$ cat config.mk
export PLATFORM = ihp-sg13g2
export DESIGN_NAME = word_slice_sched_flat
export DESIGN_NICKNAME = d
export VERILOG_FILES = /design/src/rtl/word_slice_sched_if.sv /design/src/rtl/word_slice_sched.sv /design/src/flat_wrapper.sv
export SDC_FILE = /design/constraint.sdc
export NUM_CORES = 1
export LEC_CHECK = 0
export ABC_AREA = 1
export BUFFER_PORTS_ARGS = -buffer_cell sg13g2_buf_1
export CAP_MARGIN = 40
export CORE_MARGIN = 24
export CORE_UTILIZATION = 50
export CTS_CLUSTER_SIZE = 8
export DETAILED_ROUTE_END_ITERATION = 7
export HOLD_SLACK_MARGIN = 0.03
export PLACE_DENSITY = 0.77
export SETUP_SLACK_MARGIN = 0.15
export SYNTH_ARGS = -nofsm -noshare
export SYNTH_HDL_FRONTEND = slang
export SYNTH_SLANG_ARGS = --single-unit
$ cat constraint.sdc
create_clock -name clk -period 1.6 [get_ports clk]
set_input_delay 0.32 -clock clk [delete_from_list [all_inputs] [get_ports clk]]
set_output_delay 0.32 -clock clk [all_outputs]
set_load 0.05 [all_outputs]
$ cat src/rtl/word_slice_sched_if.sv
// Handshake bundle for word_slice_sched: 16-bit word input side, byte output side
// and status.
interface word_slice_sched_if #(
  parameter int unsigned CNT_W = 16
) ();
  logic             in_valid;
  logic             in_ready;
  logic [15:0]      in_data;
  logic             cfg_pair;
  logic             out_valid;
  logic             out_ready;
  logic [7:0]       out_data;
  logic             out_last;
  logic             busy;
  logic [CNT_W-1:0] words_done;

  modport slave (
    input  in_valid, in_data, cfg_pair, out_ready,
    output in_ready, out_valid, out_data, out_last, busy, words_done
  );

  modport master (
    output in_valid, in_data, cfg_pair, out_ready,
    input  in_ready, out_valid, out_data, out_last, busy, words_done
  );
endinterface

$ cat src/rtl/word_slice_sched.sv
// Word-to-byte slicing scheduler: small input FIFO feeding a FIRST/SECOND byte FSM,
// with registered outputs and a completed-word counter.
module word_slice_sched #(
  parameter int unsigned DEPTH = 2,
  parameter int unsigned CNT_W = 16
) (
  input  logic                clk,
  input  logic                rst,
  word_slice_sched_if.slave   bus
);
  localparam int unsigned AW = (DEPTH > 1) ? $clog2(DEPTH) : 1;
  localparam logic [AW:0] FullCnt = (AW + 1)'(DEPTH);

  localparam logic [1:0] ST_IDLE   = 2'd0;
  localparam logic [1:0] ST_FIRST  = 2'd1;
  localparam logic [1:0] ST_SECOND = 2'd2;

  logic [15:0]      mem_q [DEPTH];
  logic [AW-1:0]    wr_ptr_q, wr_ptr_d, rd_ptr_q, rd_ptr_d;
  logic [AW:0]      count_q, count_d;
  logic             in_ready_q, in_ready_d;
  logic [1:0]       state_q, state_d;
  logic [15:0]      word_q, word_d;
  logic             swap_q, swap_d, pair_q, pair_d;
  logic             out_valid_q, out_valid_d;
  logic [7:0]       out_data_q, out_data_d;
  logic             out_last_q, out_last_d;
  logic [CNT_W-1:0] words_done_q, words_done_d;

  logic        push, pop, out_hs, word_done, head_swap;
  logic [15:0] head;

  always_comb begin
    push      = bus.in_valid & in_ready_q;
    out_hs    = out_valid_q & bus.out_ready;
    word_done = out_hs & out_last_q;
    // A finishing word hands over to the next FIFO entry on the same edge.
    pop       = (count_q != '0) & ((state_q == ST_IDLE) | word_done);
    head      = mem_q[rd_ptr_q];
    head_swap = head[15] & head[8];

    state_d      = state_q;
    word_d       = word_q;
    swap_d       = swap_q;
    pair_d       = pair_q;
    out_valid_d  = out_valid_q;
    out_data_d   = out_data_q;
    out_last_d   = out_last_q;
    words_done_d = word_done ? words_done_q + CNT_W'(1) : words_done_q;

    case (state_q)
      ST_FIRST: begin
        if (out_hs && pair_q) begin
          state_d    = ST_SECOND;
          out_data_d = swap_q ? word_q[15:8] : word_q[7:0];
          out_last_d = 1'b1;
        end else if (word_done) begin
          state_d     = ST_IDLE;
          out_valid_d = 1'b0;
          out_last_d  = 1'b0;
        end
      end
      ST_SECOND: begin
        if (word_done) begin
          state_d     = ST_IDLE;
          out_valid_d = 1'b0;
          out_last_d  = 1'b0;
        end
      end
      default: ;
    endcase

    if (pop) begin
      state_d     = ST_FIRST;
      word_d      = head;
      swap_d      = head_swap;
      pair_d      = bus.cfg_pair;
      out_valid_d = 1'b1;
      out_data_d  = head_swap ? head[7:0] : head[15:8];
      out_last_d  = ~bus.cfg_pair;
    end

    wr_ptr_d = push ? wr_ptr_q + AW'(1) : wr_ptr_q;
    rd_ptr_d = pop ? rd_ptr_q + AW'(1) : rd_ptr_q;
    case ({push, pop})
      2'b10:   count_d = count_q + (AW + 1)'(1);
      2'b01:   count_d = count_q - (AW + 1)'(1);
      default: count_d = count_q;
    endcase
    in_ready_d = (count_d != FullCnt);
  end

  always_ff @(posedge clk) begin
    if (push) mem_q[wr_ptr_q] <= bus.in_data;
  end

  always_ff @(posedge clk or negedge rst) begin
    if (!rst) begin
      wr_ptr_q     <= '0;
      rd_ptr_q     <= '0;
      count_q      <= '0;
      in_ready_q   <= 1'b0;
      state_q      <= ST_IDLE;
      word_q       <= '0;
      swap_q       <= 1'b0;
      pair_q       <= 1'b0;
      out_valid_q  <= 1'b0;
      out_data_q   <= '0;
      out_last_q   <= 1'b0;
      words_done_q <= '0;
    end else begin
      wr_ptr_q     <= wr_ptr_d;
      rd_ptr_q     <= rd_ptr_d;
      count_q      <= count_d;
      in_ready_q   <= in_ready_d;
      state_q      <= state_d;
      word_q       <= word_d;
      swap_q       <= swap_d;
      pair_q       <= pair_d;
      out_valid_q  <= out_valid_d;
      out_data_q   <= out_data_d;
      out_last_q   <= out_last_d;
      words_done_q <= words_done_d;
    end
  end

  assign bus.in_ready   = in_ready_q;
  assign bus.out_valid  = out_valid_q;
  assign bus.out_data   = out_data_q;
  assign bus.out_last   = out_last_q;
  assign bus.busy       = (count_q != '0) | (state_q != ST_IDLE);
  assign bus.words_done = words_done_q;
endmodule

$ cat src/flat_wrapper.sv
// flat-port wrapper written by rule: the top's interface ports become plain ports
module word_slice_sched_flat 
#(
  parameter int unsigned DEPTH = 2,
  parameter int unsigned CNT_W = 16
)
  (clk, rst, bus_in_valid, bus_in_data, bus_cfg_pair, bus_out_ready, bus_in_ready, bus_out_valid, bus_out_data, bus_out_last, bus_busy, bus_words_done);
  word_slice_sched_if #(.CNT_W(CNT_W)) bus_i ();
  input  logic clk;
  input  logic rst;
  input wire logic [$bits(bus_i.in_valid)-1:0] bus_in_valid;
  input wire logic [$bits(bus_i.in_data)-1:0] bus_in_data;
  input wire logic [$bits(bus_i.cfg_pair)-1:0] bus_cfg_pair;
  input wire logic [$bits(bus_i.out_ready)-1:0] bus_out_ready;
  output wire logic [$bits(bus_i.in_ready)-1:0] bus_in_ready;
  output wire logic [$bits(bus_i.out_valid)-1:0] bus_out_valid;
  output wire logic [$bits(bus_i.out_data)-1:0] bus_out_data;
  output wire logic [$bits(bus_i.out_last)-1:0] bus_out_last;
  output wire logic [$bits(bus_i.busy)-1:0] bus_busy;
  output wire logic [$bits(bus_i.words_done)-1:0] bus_words_done;
  assign bus_i.in_valid = bus_in_valid;
  assign bus_i.in_data = bus_in_data;
  assign bus_i.cfg_pair = bus_cfg_pair;
  assign bus_i.out_ready = bus_out_ready;
  assign bus_in_ready = bus_i.in_ready;
  assign bus_out_valid = bus_i.out_valid;
  assign bus_out_data = bus_i.out_data;
  assign bus_out_last = bus_i.out_last;
  assign bus_busy = bus_i.busy;
  assign bus_words_done = bus_i.words_done;
  word_slice_sched #(.DEPTH(DEPTH), .CNT_W(CNT_W)) u_core (.clk(clk), .rst(rst), .bus(bus_i));
endmodule
==> Word level (Yosys, flattened, before mapping) <==
Memory sizes are Yosys's and may differ from the RTL's.
Index checks and enable logic that the tools add are counted.
{ "totals": {"n_memories": 1, "reg_bits": 51, "input_bits": 21, "elab_cells": 61, "mem_bits_rw": 32} }
{ "classes": {"n_bitwise": 8, "n_eq_ne": 6, "n_reduce_logical": 9, "mux": 20, "n_addsub": 5} }
{ "memory_table": {"columns": ["name", "words", "width", "read_ports", "rd_ports_with_merged_regs", "wr", "line_no", "rtl"], "rows": [
  ["u_core.mem_q", 2, 16, 1, 0, 1, "word_slice_sched.sv:18", "logic [15:0] mem_q [DEPTH];"]
]} }
{ "op_table": {"columns": ["op", "n"], "rows": [
  ["two-way mux 8 bit", 5],
  ["adder 16 x 1 -> 16 bit (second input constant)", 1],
  ["two-way mux 1 bit", 8],
  ["one-hot mux 2 bit (2 select lines)", 2],
  ["nonzero test 2 bit", 4],
  ["two-way mux 2 bit", 3],
  ["bitwise AND 1 bit", 5],
  ["equality test 2 x 1 -> 1 bit (second input constant)", 2],
  ["equality test 2 bit (second input constant)", 2],
  ["one-hot mux 1 bit (2 select lines)", 2],
  ["AND reduction 2 bit", 2],
  ["!= test 3 x 2 -> 1 bit (second input constant)", 1],
  ["nonzero test 3 bit", 1],
  ["adder 1 bit (second input constant)", 2],
  ["adder 2 x 1 -> 2 bit (second input constant)", 1],
  ["zero test 2 bit", 1],
  ["!= test 2 bit (second input constant)", 1],
  ["OR 1 bit", 2],
  ["subtractor 2 x 1 -> 2 bit (second input constant)", 1],
  ["logical AND 1 bit", 1],
  ["NOT 1 bit", 1]
]} }

==> Logic depth before layout (Yosys ltp) <==
Gate-level depths: netlist of the first run.
{ "depth": {"ltp_word": 7, "mapped_depth": 10} }

==> Worst setup path before layout of the first run <==
OpenSTA, ideal clock, no wires.
{ "synth_path": {"path_kind": "register to register", "start": "reg u_core.out_valid_q (netlist: u_core.bus.out_valid)", "end": "reg u_core.words_done_q[15] (netlist: u_core.bus.words_done[15])", "setup_ns": 0.129, "t_arrival_ns": 1.427, "synth_period_minus_slack_ns": 1.556, "required_time_ns": 1.471, "path_buffers": 0, "path_stages_with_launch": 9, "setup_slack_ns": 0.044, "path_cell_list": "dfrbpq_1 nand2_2 nor2b_2 nand4_1 nor3_2 nand3_1 nor3_2 nand3_1 xnor2_1"} }
{ "synth_via": {"elab_chain_len": 2} }
{ "synth_rtl": {"columns": ["element", "line_no", "rtl"], "rows": [
  ["start: declaration", "word_slice_sched.sv:25", "logic out_valid_q, out_valid_d;"],
  ["start signal: assignment", "word_slice_sched.sv:120", "out_valid_q <= out_valid_d;"],
  ["bitwise AND 1 bit", "word_slice_sched.sv:35", "out_hs = out_valid_q & bus.out_ready;"],
  ["bitwise AND 1 bit", "word_slice_sched.sv:36", "word_done = out_hs & out_last_q;"],
  ["end signal: assignment", "word_slice_sched.sv:123", "words_done_q <= words_done_d;"],
  ["end: declaration", "word_slice_sched.sv:28", "logic [CNT_W-1:0] words_done_q, words_done_d;"]
]} }
No other way between the ends.
A chain may end at the register's enable or synchronous reset.

==> Final worst setup path of the first run <==
Ends and elaborated chain as after synthesis.

==> out/metrics.csv, run 1 <==
stage,metric,value,unit
run_status,status,finished with violations,
run_status,failing checks,max-fanout violations,
clocking,CTS Buf Count,17,
drt,DR iter-0 viols,241,
timing,# setup viols final,0,
flow_run,Max Cap Viol,0,
yosys,unique cell type count in the Yosys netlist,23,
grt,all-layer global routing usage,6.11,%
placement,IO Port Bufs,48,
yosys,top post-synthesis cells by count,"dfrbpq_1, o21ai_1, nand2_1",
placement,DP Worst Slack,20.9,ps
clocking,CTS Buffer Depth,2,
timing,final worst slack,204,ps
worst_setup_path,CP cell instances,nand2_2 -> nor2b_2 -> nand4_1 -> buf_2 -> nor3_2 -> nand3_1 -> nor3_2 -> nand3_1 -> xnor2_1,
yosys,"Seq/Total Area, Yosys",60.8,%
clocking,H-tree Lvls,4,
min_path,Hold Crit Class,in -> reg,
drt,Vias/cell,5.46,
worst_setup_path,Crit path max-delay family,simple AND/OR/NAND/NOR gates,
worst_setup_path,crit path DAT,1620,ps
worst_setup_path,worst-path maximum fanout,4,
pwr,Pleak,323,nW
timing,RSZ-0062 raised after global routing,yes,
pwr,maximum vdd drop,12700,uV
grt,initial antenna violation count,0,
yosys,cell with the most instances after synthesis,dfrbpq_1,
timing,part of the cycle the worst path needs,87.2,%
floorplan,Initial Util,53.0,%
worst_setup_path,CP required,1820,ps
floorplan,Die Area,26800,um2
floorplan,Die Ht,164,um
worst_setup_path,crit path capture type,flop,
yosys,post-synth top area share,60.8,%
timing,final worst path period need,1400,ps
floorplan,number of cell rows,29,
drt,1st-pass router iterations,4,
yosys,Seq cells post-synth,83,
yosys,Mean Syn Cell Area,17.2,um2
worst_setup_path,Setup crit start kind,flop,
clocking,clock root buffer,buf_4,
timing,Setup TNS,0,ps
final_layout,Nets,555,
final_layout,proportion of layout cells with a drive suffix above 1,7.86,%
grt,gr ovfl total,0,
yosys,largest area contributor in the netlist,dfrbpq_1,
placement,HPWL after detailed placement,8.70,mm
floorplan,Core ar.,12600,um2
final_layout,Area growth syn-to-layout,21.6,%
clocking,Skew-Pair Late Insertion Delay,340,ps
final_layout,n_diodes,0,
worst_setup_path,worst setup path class,reg -> reg,
yosys,Post-Syn Instances,390,
clocking,clk sink count,83,
clocking,CTS tree,built,
final_layout,final std cells w/o fill,547,
grt,maximum number of pins on one net before global-route repair,17,
timing,Worst slew margin,90.3,%
drt,WL per Instance,21.0,um
yosys,top_reg_cell synth,dfrbpq_1,
yosys,warnings from Yosys,1,
clocking,hold_buf cts,0,
floorplan,Top Ports,49,
timing,Hold Fails Final Rpt,0,
timing,Worst Tran Pin Value,242,ps
grt,global-route wire length before repair,18.4,mm
yosys,synthesized area,6690,um2
worst_setup_path,CP max-delay cell,dfrbpq_2,
drt,via count,2986,
clocking,"CTS clk-pin slew, worst paths",40,ps
timing,Hold Slack,152,ps
worst_setup_path,Buffers & Inverters on Critical Path,1,
floorplan,TAP cells,0,
timing,Max Slew Vio Count,0,
yosys,top post-synthesis cells by area,"dfrbpq_1, o21ai_1, nand2_1, inv_1, xnor2_1",
worst_setup_path,crit-path max cell delay,200,ps
grt,vias in the first global route,3072,
timing,fmax,716,MHz
drt,Post-DRT Antenna Nets,0,
timing,max-fanout violation count,1,
drt,Post-Route WL,11.5,mm
placement,Placed Cells,500,
timing,skew final,4.23,ps
floorplan,Die Wd,164,um
placement,RePlAce Congestion,0.535,
final_layout,fin util,64.4,%
drt,drt drc,0,
pwr,PD cells,1010,nW/um2
==> state kept, by name (all words and copies together) (netlist names), 2 cells and up <==
signal	cells
u_core.mem_q	32
u_core.bus.words_done	16
u_core.state_q	2
u_core.word_q	16
u_core.count_q	2
u_core.bus.out_data	8
==> layer usage <==
metal	track usage, %	vias to the layer above	wire length (um)
Metal5	0	-	11
Metal4	0	2	354
Metal3	9.64	58	5250
Metal2	15.4	1315	5860
Metal1	-	1611	-
==> cell families (layout without fill, tap and decap cells) <==
kind of cell    Yosys count  in the layout  share of synthesized area, %
simple gates            119            119                          14.7
compound gates          100            100                          14.3
flops                    83             83                          60.8
buf+inv                  69            195                          6.05
xor+xnor                 16             16                          3.47
mux                       2              2                         0.542
other cells               1             32                         0.108
==> final timing paths <==
check                           cells after the start                               endpoint                                  start  slack, ps
worst max-delay path                                9  u_core.bus.words_done[15]$_DFFE_PN0P_       u_core.bus.out_valid$_DFFE_PN0P_        200
worst min-delay path                                2        u_core.bus.out_last$_DFFE_PN0P_                           bus_cfg_pair        150
worst max register to register                      9  u_core.bus.words_done[15]$_DFFE_PN0P_       u_core.bus.out_valid$_DFFE_PN0P_        200
worst min register to register                      1  u_core.bus.words_done[15]$_DFFE_PN0P_  u_core.bus.words_done[15]$_DFFE_PN0P_        270
max in group asynchronous                           3           u_core.word_q[5]$_DFFE_PN0P_                                    rst        890
min in group asynchronous                           1  u_core.bus.words_done[15]$_DFFE_PN0P_                                    rst        300
==> cells in the final DEF (no fill, tap or decap) <==
cell and count:
inv_1 63, buf_1 105, mux2_1 2, xor2_1 3
a22oi_1 17, a21oi_1 12, a21o_1 4, nor2b_2 1
nor3_2 4, nor2b_1 5, nand2b_1 20, a221oi_1 1
buf_2 5, nand3_1 4, nand2_1 57, dfrbpq_1 77
buf_8 17, nand2_2 4, nor3_1 7, o21ai_1 66
xnor2_1 13, buf_4 1, nor2_2 1, nand4_1 4
nor2_1 12, tiehi 32, inv_2 4, dfrbpq_2 6
==> repair_timing <==
| item | in CTS | in global routing |
|---|---|---|
| endpoints found under the setup margin | 0 | 11 |
| setup buffers | 0 | 15 |
| resized for setup | 0 | 10 |
| hold endpoints to repair | 0 | 0 |
==> worst reg2reg max path, delay by kind of cell (launching register included) <==
family	cells	stage delay (ps)
XOR/XNOR	1	100
buffers and inverters	1	120
flip-flops	1	200
AND/OR/NAND/NOR	7	850
==> metrics by stage <==
stage	power (W)	cell area, um2
2_1_floorplan	0.00607	6930
3_3_place_gp	0.00669	7520
3_5_place_dp	0.00680	7520
4_1_cts	0.00817	8000
5_1_grt	0.00870	8130
6_report	0.00820	8130
==> power breakdown <==
part | internal [W] | total (W) | switching, W
Sequential | 0.00406 | 0.00434 | 0.000279
Clock | 0.000792 | 0.00135 | 0.000554
Combinational | 0.000907 | 0.00252 | 0.00161
==> cell type report <==
| class | instances | area, um2 |
|---|---|---|
| fill | 652 | 4490 |
| clock inverter | 13 | 70.8 |
| timing repair buffer | 109 | 816 |
| sequential | 83 | 4080 |
| clock buffer | 19 | 406 |
| inverter | 54 | 301 |
| multi-input combinational | 237 | 2230 |
| tie | 32 | 232 |
Power figures use the tool's default switching activity.
==> run 2, diff against run 1 <==
--- a/config.mk
+++ b/config.mk
@@ -14,6 +14,7 @@
 export DETAILED_ROUTE_END_ITERATION = 7
 export HOLD_SLACK_MARGIN = 0.03
 export PLACE_DENSITY = 0.77
+export RECOVER_POWER = 50
 export SETUP_SLACK_MARGIN = 0.15
 export SYNTH_ARGS = -nofsm -noshare
 export SYNTH_HDL_FRONTEND = slang
==> out/metrics.csv, run 2 (synthesis results as in run 1) <==
stage,metric,value,unit,change
drt,1st-pass router iterations,4,,unchanged
clocking,CTS Buf Count,17,,unchanged
worst_setup_path,Setup crit start kind,flop,,
floorplan,Top Ports,49,,unchanged
clocking,clk sink count,83,,unchanged
run_status,status,finished with violations,,
floorplan,Die Area,26800,um2,unchanged
clocking,"CTS clk-pin slew, worst paths",40,ps,about the same
final_layout,fin util,64.2,%,-0.17 points
drt,Post-DRT Antenna Nets,0,,unchanged
final_layout,Area growth syn-to-layout,21.3,%,
floorplan,TAP cells,0,,unchanged
drt,WL per Instance,21.0,um,about the same
final_layout,"most common cell after layout, fill and taps aside",buf_1,,
drt,Vias/cell,5.46,,about the same
grt,maximum number of pins on one net before global-route repair,17,,unchanged
grt,gr ovfl total,0,,unchanged
timing,RSZ-0062 raised after global routing,yes,,
pwr,Reg power frac,52.9,%,about the same
timing,part of the cycle the worst path needs,89.6,%,+2.3 points
placement,HPWL after detailed placement,8.70,mm,unchanged
timing,final worst path period need,1430,ps,+37.5 ps
final_layout,"Most flops, register",u_core.mem_q,,
final_layout,final std cells w/o fill,547,,unchanged
pwr,sw frac,29.8,%,about the same
timing,max-fanout violation count,1,,unchanged
worst_setup_path,CP required,1820,ps,about the same
timing,fmax,698,MHz,-2.6%
placement,IO Port Bufs,48,,unchanged
placement,DP Worst Slack,20.9,ps,unchanged
timing,Hold Slack,152,ps,+0.845 ps
clocking,CTS Buffer Depth,2,,unchanged
final_layout,n_diodes,0,,unchanged
clocking,clock root buffer,buf_4,,
pwr,Logic pwr share,30.7,%,about the same
grt,initial antenna violation count,0,,unchanged
timing,Max Slew Vio Count,0,,unchanged
timing,Setup TNS,0,ps,unchanged
grt,global-route wire length before repair,18.4,mm,unchanged
final_layout,proportion of layout cells with a drive suffix above 1,7.31,%,-0.55 points
final_layout,max reg flops,32,,unchanged
final_layout,number of fill cells,656,,+0.61%
run_status,failing checks,max-fanout violations,,
pwr,maximum vdd drop,12700,uV,about the same
timing,Worst Tran Pin Value,242,ps,unchanged
flow_run,Max Cap Viol,0,,unchanged
grt,all-layer global routing usage,6.11,%,unchanged
timing,Worst slew margin,90.3,%,unchanged
drt,DR iter-0 viols,231,,-4.1%
worst_setup_path,worst setup path class,reg -> reg,,
pwr,Pleak,323,nW,about the same
timing,final worst slack,167,ps,-37.5 ps
timing,# setup viols final,0,,unchanged
drt,Post-Route WL,11.5,mm,about the same
worst_setup_path,crit path capture type,flop,,
placement,Placed Cells,500,,unchanged
drt,drt drc,0,,unchanged
placement,RePlAce Congestion,0.535,,unchanged
clocking,H-tree Lvls,4,,unchanged
timing,skew final,4.01,ps,-0.221 ps
clocking,hold_buf cts,0,,unchanged
worst_setup_path,worst-path maximum fanout,4,,unchanged
min_path,Hold Crit Class,in -> reg,,
worst_setup_path,crit path DAT,1650,ps,+30 ps
drt,via count,2987,,+0.033%
pwr,internal power,0.00575,W,about the same
grt,vias in the first global route,3072,,unchanged
final_layout,most frequent cells in the layout,"buf_1, dfrbpq_1, o21ai_1, inv_1, nand2_1",,
floorplan,Core ar.,12600,um2,unchanged
floorplan,number of cell rows,29,,unchanged
clocking,CTS tree,built,,
pwr,clock power share,16.4,%,about the same
final_layout,Nets,555,,unchanged
timing,Hold Fails Final Rpt,0,,unchanged
floorplan,Die Wd,164,um,unchanged
floorplan,Initial Util,53.0,%,unchanged
floorplan,Die Ht,164,um,unchanged
clocking,Skew-Pair Late Insertion Delay,340,ps,about the same
pwr,PD cells,1010,nW/um2,+0.21%
pwr,Net Sw Power,0.00244,W,about the same
## run 2: final timing paths
check / start / endpoint / slack (ps) / cells past startpoint
setup / recovery: u_core.bus.out_valid$_DFFE_PN0P_ / u_core.bus.words_done[15]$_DFFE_PN0P_ / 170 / 9
hold / removal: bus_cfg_pair / u_core.bus.out_last$_DFFE_PN0P_ / 150 / 2
setup reg to reg: u_core.bus.out_valid$_DFFE_PN0P_ / u_core.bus.words_done[15]$_DFFE_PN0P_ / 170 / 9
hold reg to reg: u_core.bus.words_done[15]$_DFFE_PN0P_ / u_core.bus.words_done[15]$_DFFE_PN0P_ / 270 / 1
max in group asynchronous: rst / u_core.word_q[8]$_DFFE_PN0P_ / 830 / 3
min in group asynchronous: rst / u_core.bus.words_done[15]$_DFFE_PN0P_ / 280 / 1
## run 2: critical path, cell delays in order (launching register included)
cell and delay, ps:
dfrbpq_2 190, nand2_1 90, nor2b_2 90, nand4_1 120, buf_1 120, nor3_2 140, nand3_1 190, nor3_2 150
nand3_1 120, xnor2_1 100
## run 2: layer usage
metal	vias to the layer above	part of all wire [%]	wire (um)	track usage, %
Metal5	-	0.17	19	0
Metal4	2	3.1	361	0
Metal3	59	46	5240	9.64
Metal2	1314	51	5840	15.4
Metal1	1612	-	-	-
## run 2: area by class of cell
class                   count  area, um2  share of cell area [%]
repair buffers            109        798                    9.84
clock buffers              19        406                    5.01
tie cells                  32        232                    2.86
multi-input cells         237       2230                    27.4
inverters                  54        301                    3.71
flip-flops and latches     83       4080                    50.3
clock inverters            13       70.8                   0.872
## run 2: timing repair
action	4_1_cts	5_1_grt
endpoints found under the setup margin	0	11
gates resized for setup	0	10
setup buffers	0	15
## run 2: through the flow
step,cell area (um2),total power (W)
final,8110,0.00820
after global routing,8110,0.00870
after CTS,8000,0.00817
after detailed placement,7520,0.00680
after global placement,7520,0.00669
after floorplan,6930,0.00607
## run 2: power by group through the flow
stage          clock network [W]  registers, W  logic (W)
6_report                 0.00135       0.00434    0.00252
2_1_floorplan                  0       0.00462    0.00145
4_1_cts                  0.00138       0.00435    0.00245
3_3_place_gp                   0       0.00434    0.00235
5_1_grt                  0.00147       0.00440    0.00283
3_5_place_dp                   0       0.00437    0.00242
==> run 3, diff against run 2 <==
--- a/config.mk
+++ b/config.mk
@@ -5,7 +5,6 @@
 export SDC_FILE = /design/constraint.sdc
 export NUM_CORES = 1
 export LEC_CHECK = 0
-export ABC_AREA = 1
 export BUFFER_PORTS_ARGS = -buffer_cell sg13g2_buf_1
 export CAP_MARGIN = 40
 export CORE_MARGIN = 24
@@ -13,7 +12,7 @@
 export CTS_CLUSTER_SIZE = 8
 export DETAILED_ROUTE_END_ITERATION = 7
 export HOLD_SLACK_MARGIN = 0.03
-export PLACE_DENSITY = 0.77
+export PLACE_DENSITY = 0.76
 export RECOVER_POWER = 50
 export SETUP_SLACK_MARGIN = 0.15
 export SYNTH_ARGS = -nofsm -noshare
==> out/metrics.csv, run 3 <==
stage,metric,value,unit,change
run_status,status,finished with violations,,
run_status,failing checks,max-fanout violations,,
flow_run,Max Cap Viol,0,,unchanged
grt,gr ovfl total,0,,unchanged
final_layout,Nets,471,,-15%
placement,IO Port Bufs,48,,unchanged
placement,Post-DP Area,7870,um2,+4.7%
timing,RSZ-0062 raised after global routing,no,,
pwr,Pleak,374,nW,+16%
clocking,hold_buf cts,0,,unchanged
worst_setup_path,crit path DAT,1590,ps,-60 ps
yosys,top post-synthesis cells by area,"dfrbpq_1, mux2_1, a21oi_1, xnor2_1, nor2b_1",,
timing,Setup TNS,0,ps,unchanged
drt,Vias/cell,5.78,,+5.8%
placement,DP Worst Slack,199,ps,+178 ps
final_layout,proportion of layout cells with a drive suffix above 1,5.64,%,-1.7 points
timing,Max Slew Vio Count,0,,unchanged
drt,Post-DRT Antenna Nets,0,,unchanged
drt,via count,2664,,-11%
yosys,compound-cell area share of the yosys netlist,6.15,%,-8.2 points
grt,initial antenna violation count,0,,unchanged
final_layout,max reg flops,32,,unchanged
worst_setup_path,crit path capture type,flop,,
floorplan,number of cell rows,30,,+3.4%
drt,Post-Route WL,11.5,mm,+0.38%
yosys,post-synthesis mux area share,19.3,%,+19 points
yosys,largest area contributor in the netlist,dfrbpq_1,,
yosys,Post-Syn Instances,336,,-14%
clocking,"CTS clk-pin slew, worst paths",40,ps,about the same
timing,final worst slack,237,ps,+69.7 ps
yosys,top post-synthesis cells by count,"dfrbpq_1, mux2_1, a21oi_1",,
pwr,Tot Pwr,0.00855,W,+4.3%
final_layout,"most common cell after layout, fill and taps aside",dfrbpq_1,,
yosys,post-synth top area share,56.9,%,-3.9 points
pwr,PD cells,1030,nW/um2,+1.8%
worst_setup_path,R2R depth,4,,-5
worst_setup_path,Setup crit start kind,flop,,
timing,Worst Tran Pin Value,543,ps,+301 ps
drt,WL per Instance,25.0,um,+19%
timing,max-fanout violation count,1,,unchanged
grt,global-route wire length before repair,18.7,mm,+1.5%
drt,drt drc,0,,unchanged
clocking,CTS Buffer Depth,2,,unchanged
yosys,synthesized area,7140,um2,+6.8%
timing,Worst slew margin,78.3,%,-12 points
clocking,# resized after CTS,0,,unchanged
clocking,clock root buffer,buf_4,,
worst_setup_path,worst setup path end,u_core.mem_q[0][4]$_DFFE_PP_,,
timing,Hold Fails Final Rpt,0,,unchanged
yosys,cell with the most instances after synthesis,dfrbpq_1,,
drt,1st-pass router iterations,4,,unchanged
yosys,top_reg_cell synth,dfrbpq_1,,
timing,final worst path period need,1360,ps,-69.7 ps
final_layout,number of fill cells,676,,+3.0%
clocking,postcts setup bufs,0,,unchanged
floorplan,Die Area,28100,um2,+4.7%
grt,maximum number of pins on one net before global-route repair,17,,unchanged
yosys,warnings from Yosys,1,,unchanged
timing,part of the cycle the worst path needs,85.2,%,-4.4 points
min_path,Hold Crit Class,in -> reg,,
worst_setup_path,CP required,1820,ps,about the same
clocking,H-tree Lvls,4,,unchanged
worst_setup_path,FF-to-FF setup slack,240,ps,+70 ps
yosys,Seq cells post-synth,83,,unchanged
yosys,"Seq/Total Area, Yosys",56.9,%,-3.9 points
clocking,clk sink count,83,,unchanged
yosys,largest family of logic cells by synthesized area,multiplexers,,
yosys,XOR/XNOR Fraction of Synth Area,4.47,%,+1.0 points
worst_setup_path,worst setup path class,reg -> reg,,
grt,vias in the first global route,2930,,-4.6%
timing,# setup viols final,0,,unchanged
final_layout,Area growth syn-to-layout,16.5,%,
floorplan,Core ar.,13500,um2,+6.9%
yosys,Simple-Gate Fraction of Synth Area,11.4,%,-3.4 points
final_layout,most frequent cells in the layout,"dfrbpq_1, mux2_1, buf_1, a21oi_1, tiehi",,
placement,Placed Cells,431,,-14%
final_layout,n_diodes,0,,unchanged
grt,all-layer global routing usage,5.82,%,-0.29 points
timing,fmax,733,MHz,+5.1%
floorplan,TAP cells,0,,unchanged
placement,RePlAce Congestion,0.520,,-2.8%
clocking,Skew-Pair Late Insertion Delay,340,ps,about the same
yosys,unique cell type count in the Yosys netlist,30,,+30%
drt,DR iter-0 viols,131,,-43%
worst_setup_path,worst-path maximum fanout,8,,+4
worst_setup_path,RR Startpoint,u_core.bus.in_ready$_DFF_PN0_,,
worst_setup_path,critical path startpoint,u_core.bus.in_ready$_DFF_PN0_,,
floorplan,Initial Util,52.9,%,-0.071 points
pwr,maximum vdd drop,20200,uV,+59%
worst_setup_path,r2r endpoint,u_core.mem_q[0][4]$_DFFE_PP_,,
floorplan,Die Wd,168,um,+2.3%
floorplan,Die Ht,168,um,+2.3%
clocking,CTS tree,built,,
placement,HPWL after detailed placement,8.79,mm,+0.95%
yosys,Mean Syn Cell Area,21.3,um2,+24%
final_layout,post-route cell area,8320,um2,+2.5%
final_layout,"Most flops, register",u_core.mem_q,,
final_layout,final std cells w/o fill,461,,-16%
clocking,CTS Buf Count,17,,unchanged
floorplan,Top Ports,49,,unchanged
timing,skew final,3.84,ps,-0.172 ps
[run 3: cell types whose count changed after synthesis, sizes merged, moves of 6 or more]
| cell | before | now |
|---|---|---|
| a22oi | 17 | 1 |
| mux2 | 2 | 76 |
| nand2 | 61 | 14 |
| o21ai | 66 | 8 |
| nor3 | 11 | 3 |
| a21oi | 12 | 34 |
| nor2b | 6 | 19 |
| inv | 54 | 2 |
| nor2 | 13 | 25 |
| nand3 | 4 | 10 |
| nand2b | 20 | 7 |
[run 3: how the worst min path moves through the flow]
stage | endpoint | cells past startpoint | from | slack, ps
after floorplan | u_core.word_q[0]$_DFFE_PN0P_ | 2 | u_core.word_q[0]$_DFFE_PN0P_ | 280
after global placement | u_core.bus.words_done[15]$_DFFE_PN0P_ | 1 | u_core.bus.words_done[15]$_DFFE_PN0P_ | 270
after detailed placement | u_core.bus.words_done[15]$_DFFE_PN0P_ | 1 | u_core.bus.words_done[15]$_DFFE_PN0P_ | 270
after CTS | u_core.bus.out_last$_DFFE_PN0P_ | 2 | bus_cfg_pair | 130
after global routing | u_core.bus.out_last$_DFFE_PN0P_ | 2 | bus_cfg_pair | 130
final | u_core.bus.out_last$_DFFE_PN0P_ | 2 | bus_cfg_pair | 140
[run 3: critical path, stage by stage (launching register included)]
cell and delay, ps:
dfrbpq_1 200, nand2_1 180, nor2_1 480, buf_2 220
mux2_1 170
[run 3: metrics by stage]
step | hold WS [ps] | utilization (%)
3_3_place_gp | 269 | 58.3
6_report | 138 | 61.6
2_1_floorplan | 281 | -
4_1_cts | 135 | 61.7
5_1_grt | 130 | 61.6
3_5_place_dp | 271 | 58.3
[run 3: kinds of logic (layout without fill, tap and decap cells)]
kind of cell / after synthesis / count (layout)
AO/OA/AOI/OAI: 46 / 46
XOR/XNOR: 22 / 22
buffers and inverters: 16 / 110
flip-flops: 83 / 83
multiplexers: 76 / 76
other: 1 / 32
AND/OR/NAND/NOR: 92 / 92
[run 3: layout make-up]
class	instances	area (um2)	area share, %
Timing Repair Buffer	78	604	7.26
Clock buffer	17	392	4.71
Clock inverter	13	70.8	0.851
Inverter	2	10.9	0.131
Sequential cell	83	4070	48.9
Tie cell	32	232	2.79
Multi-Input combinational cell	236	2940	35.4
[run 3: layer usage]
| metal | vias to the layer above | part of all wire [%] | track usage (%) | routed length [um] |
|---|---|---|---|---|
| Metal1 | 1453 | - | - | - |
| Metal2 | 1185 | 53 | 13.7 | 6040 |
| Metal3 | 26 | 47 | 9.93 | 5360 |
| Metal4 | 0 | 0.90 | 0 | 104 |
| Metal5 | - | 0 | 0 | 0 |
[run 3: power by group]
| part | total [W] | internal (W) | switching (W) |
|---|---|---|---|
| sequential | 0.00455 | 0.00407 | 0.000475 |
| clock | 0.00133 | 0.000779 | 0.000551 |
| combinational | 0.00267 | 0.00138 | 0.00129 |
| total | 0.00855 | 0.00623 | 0.00232 |
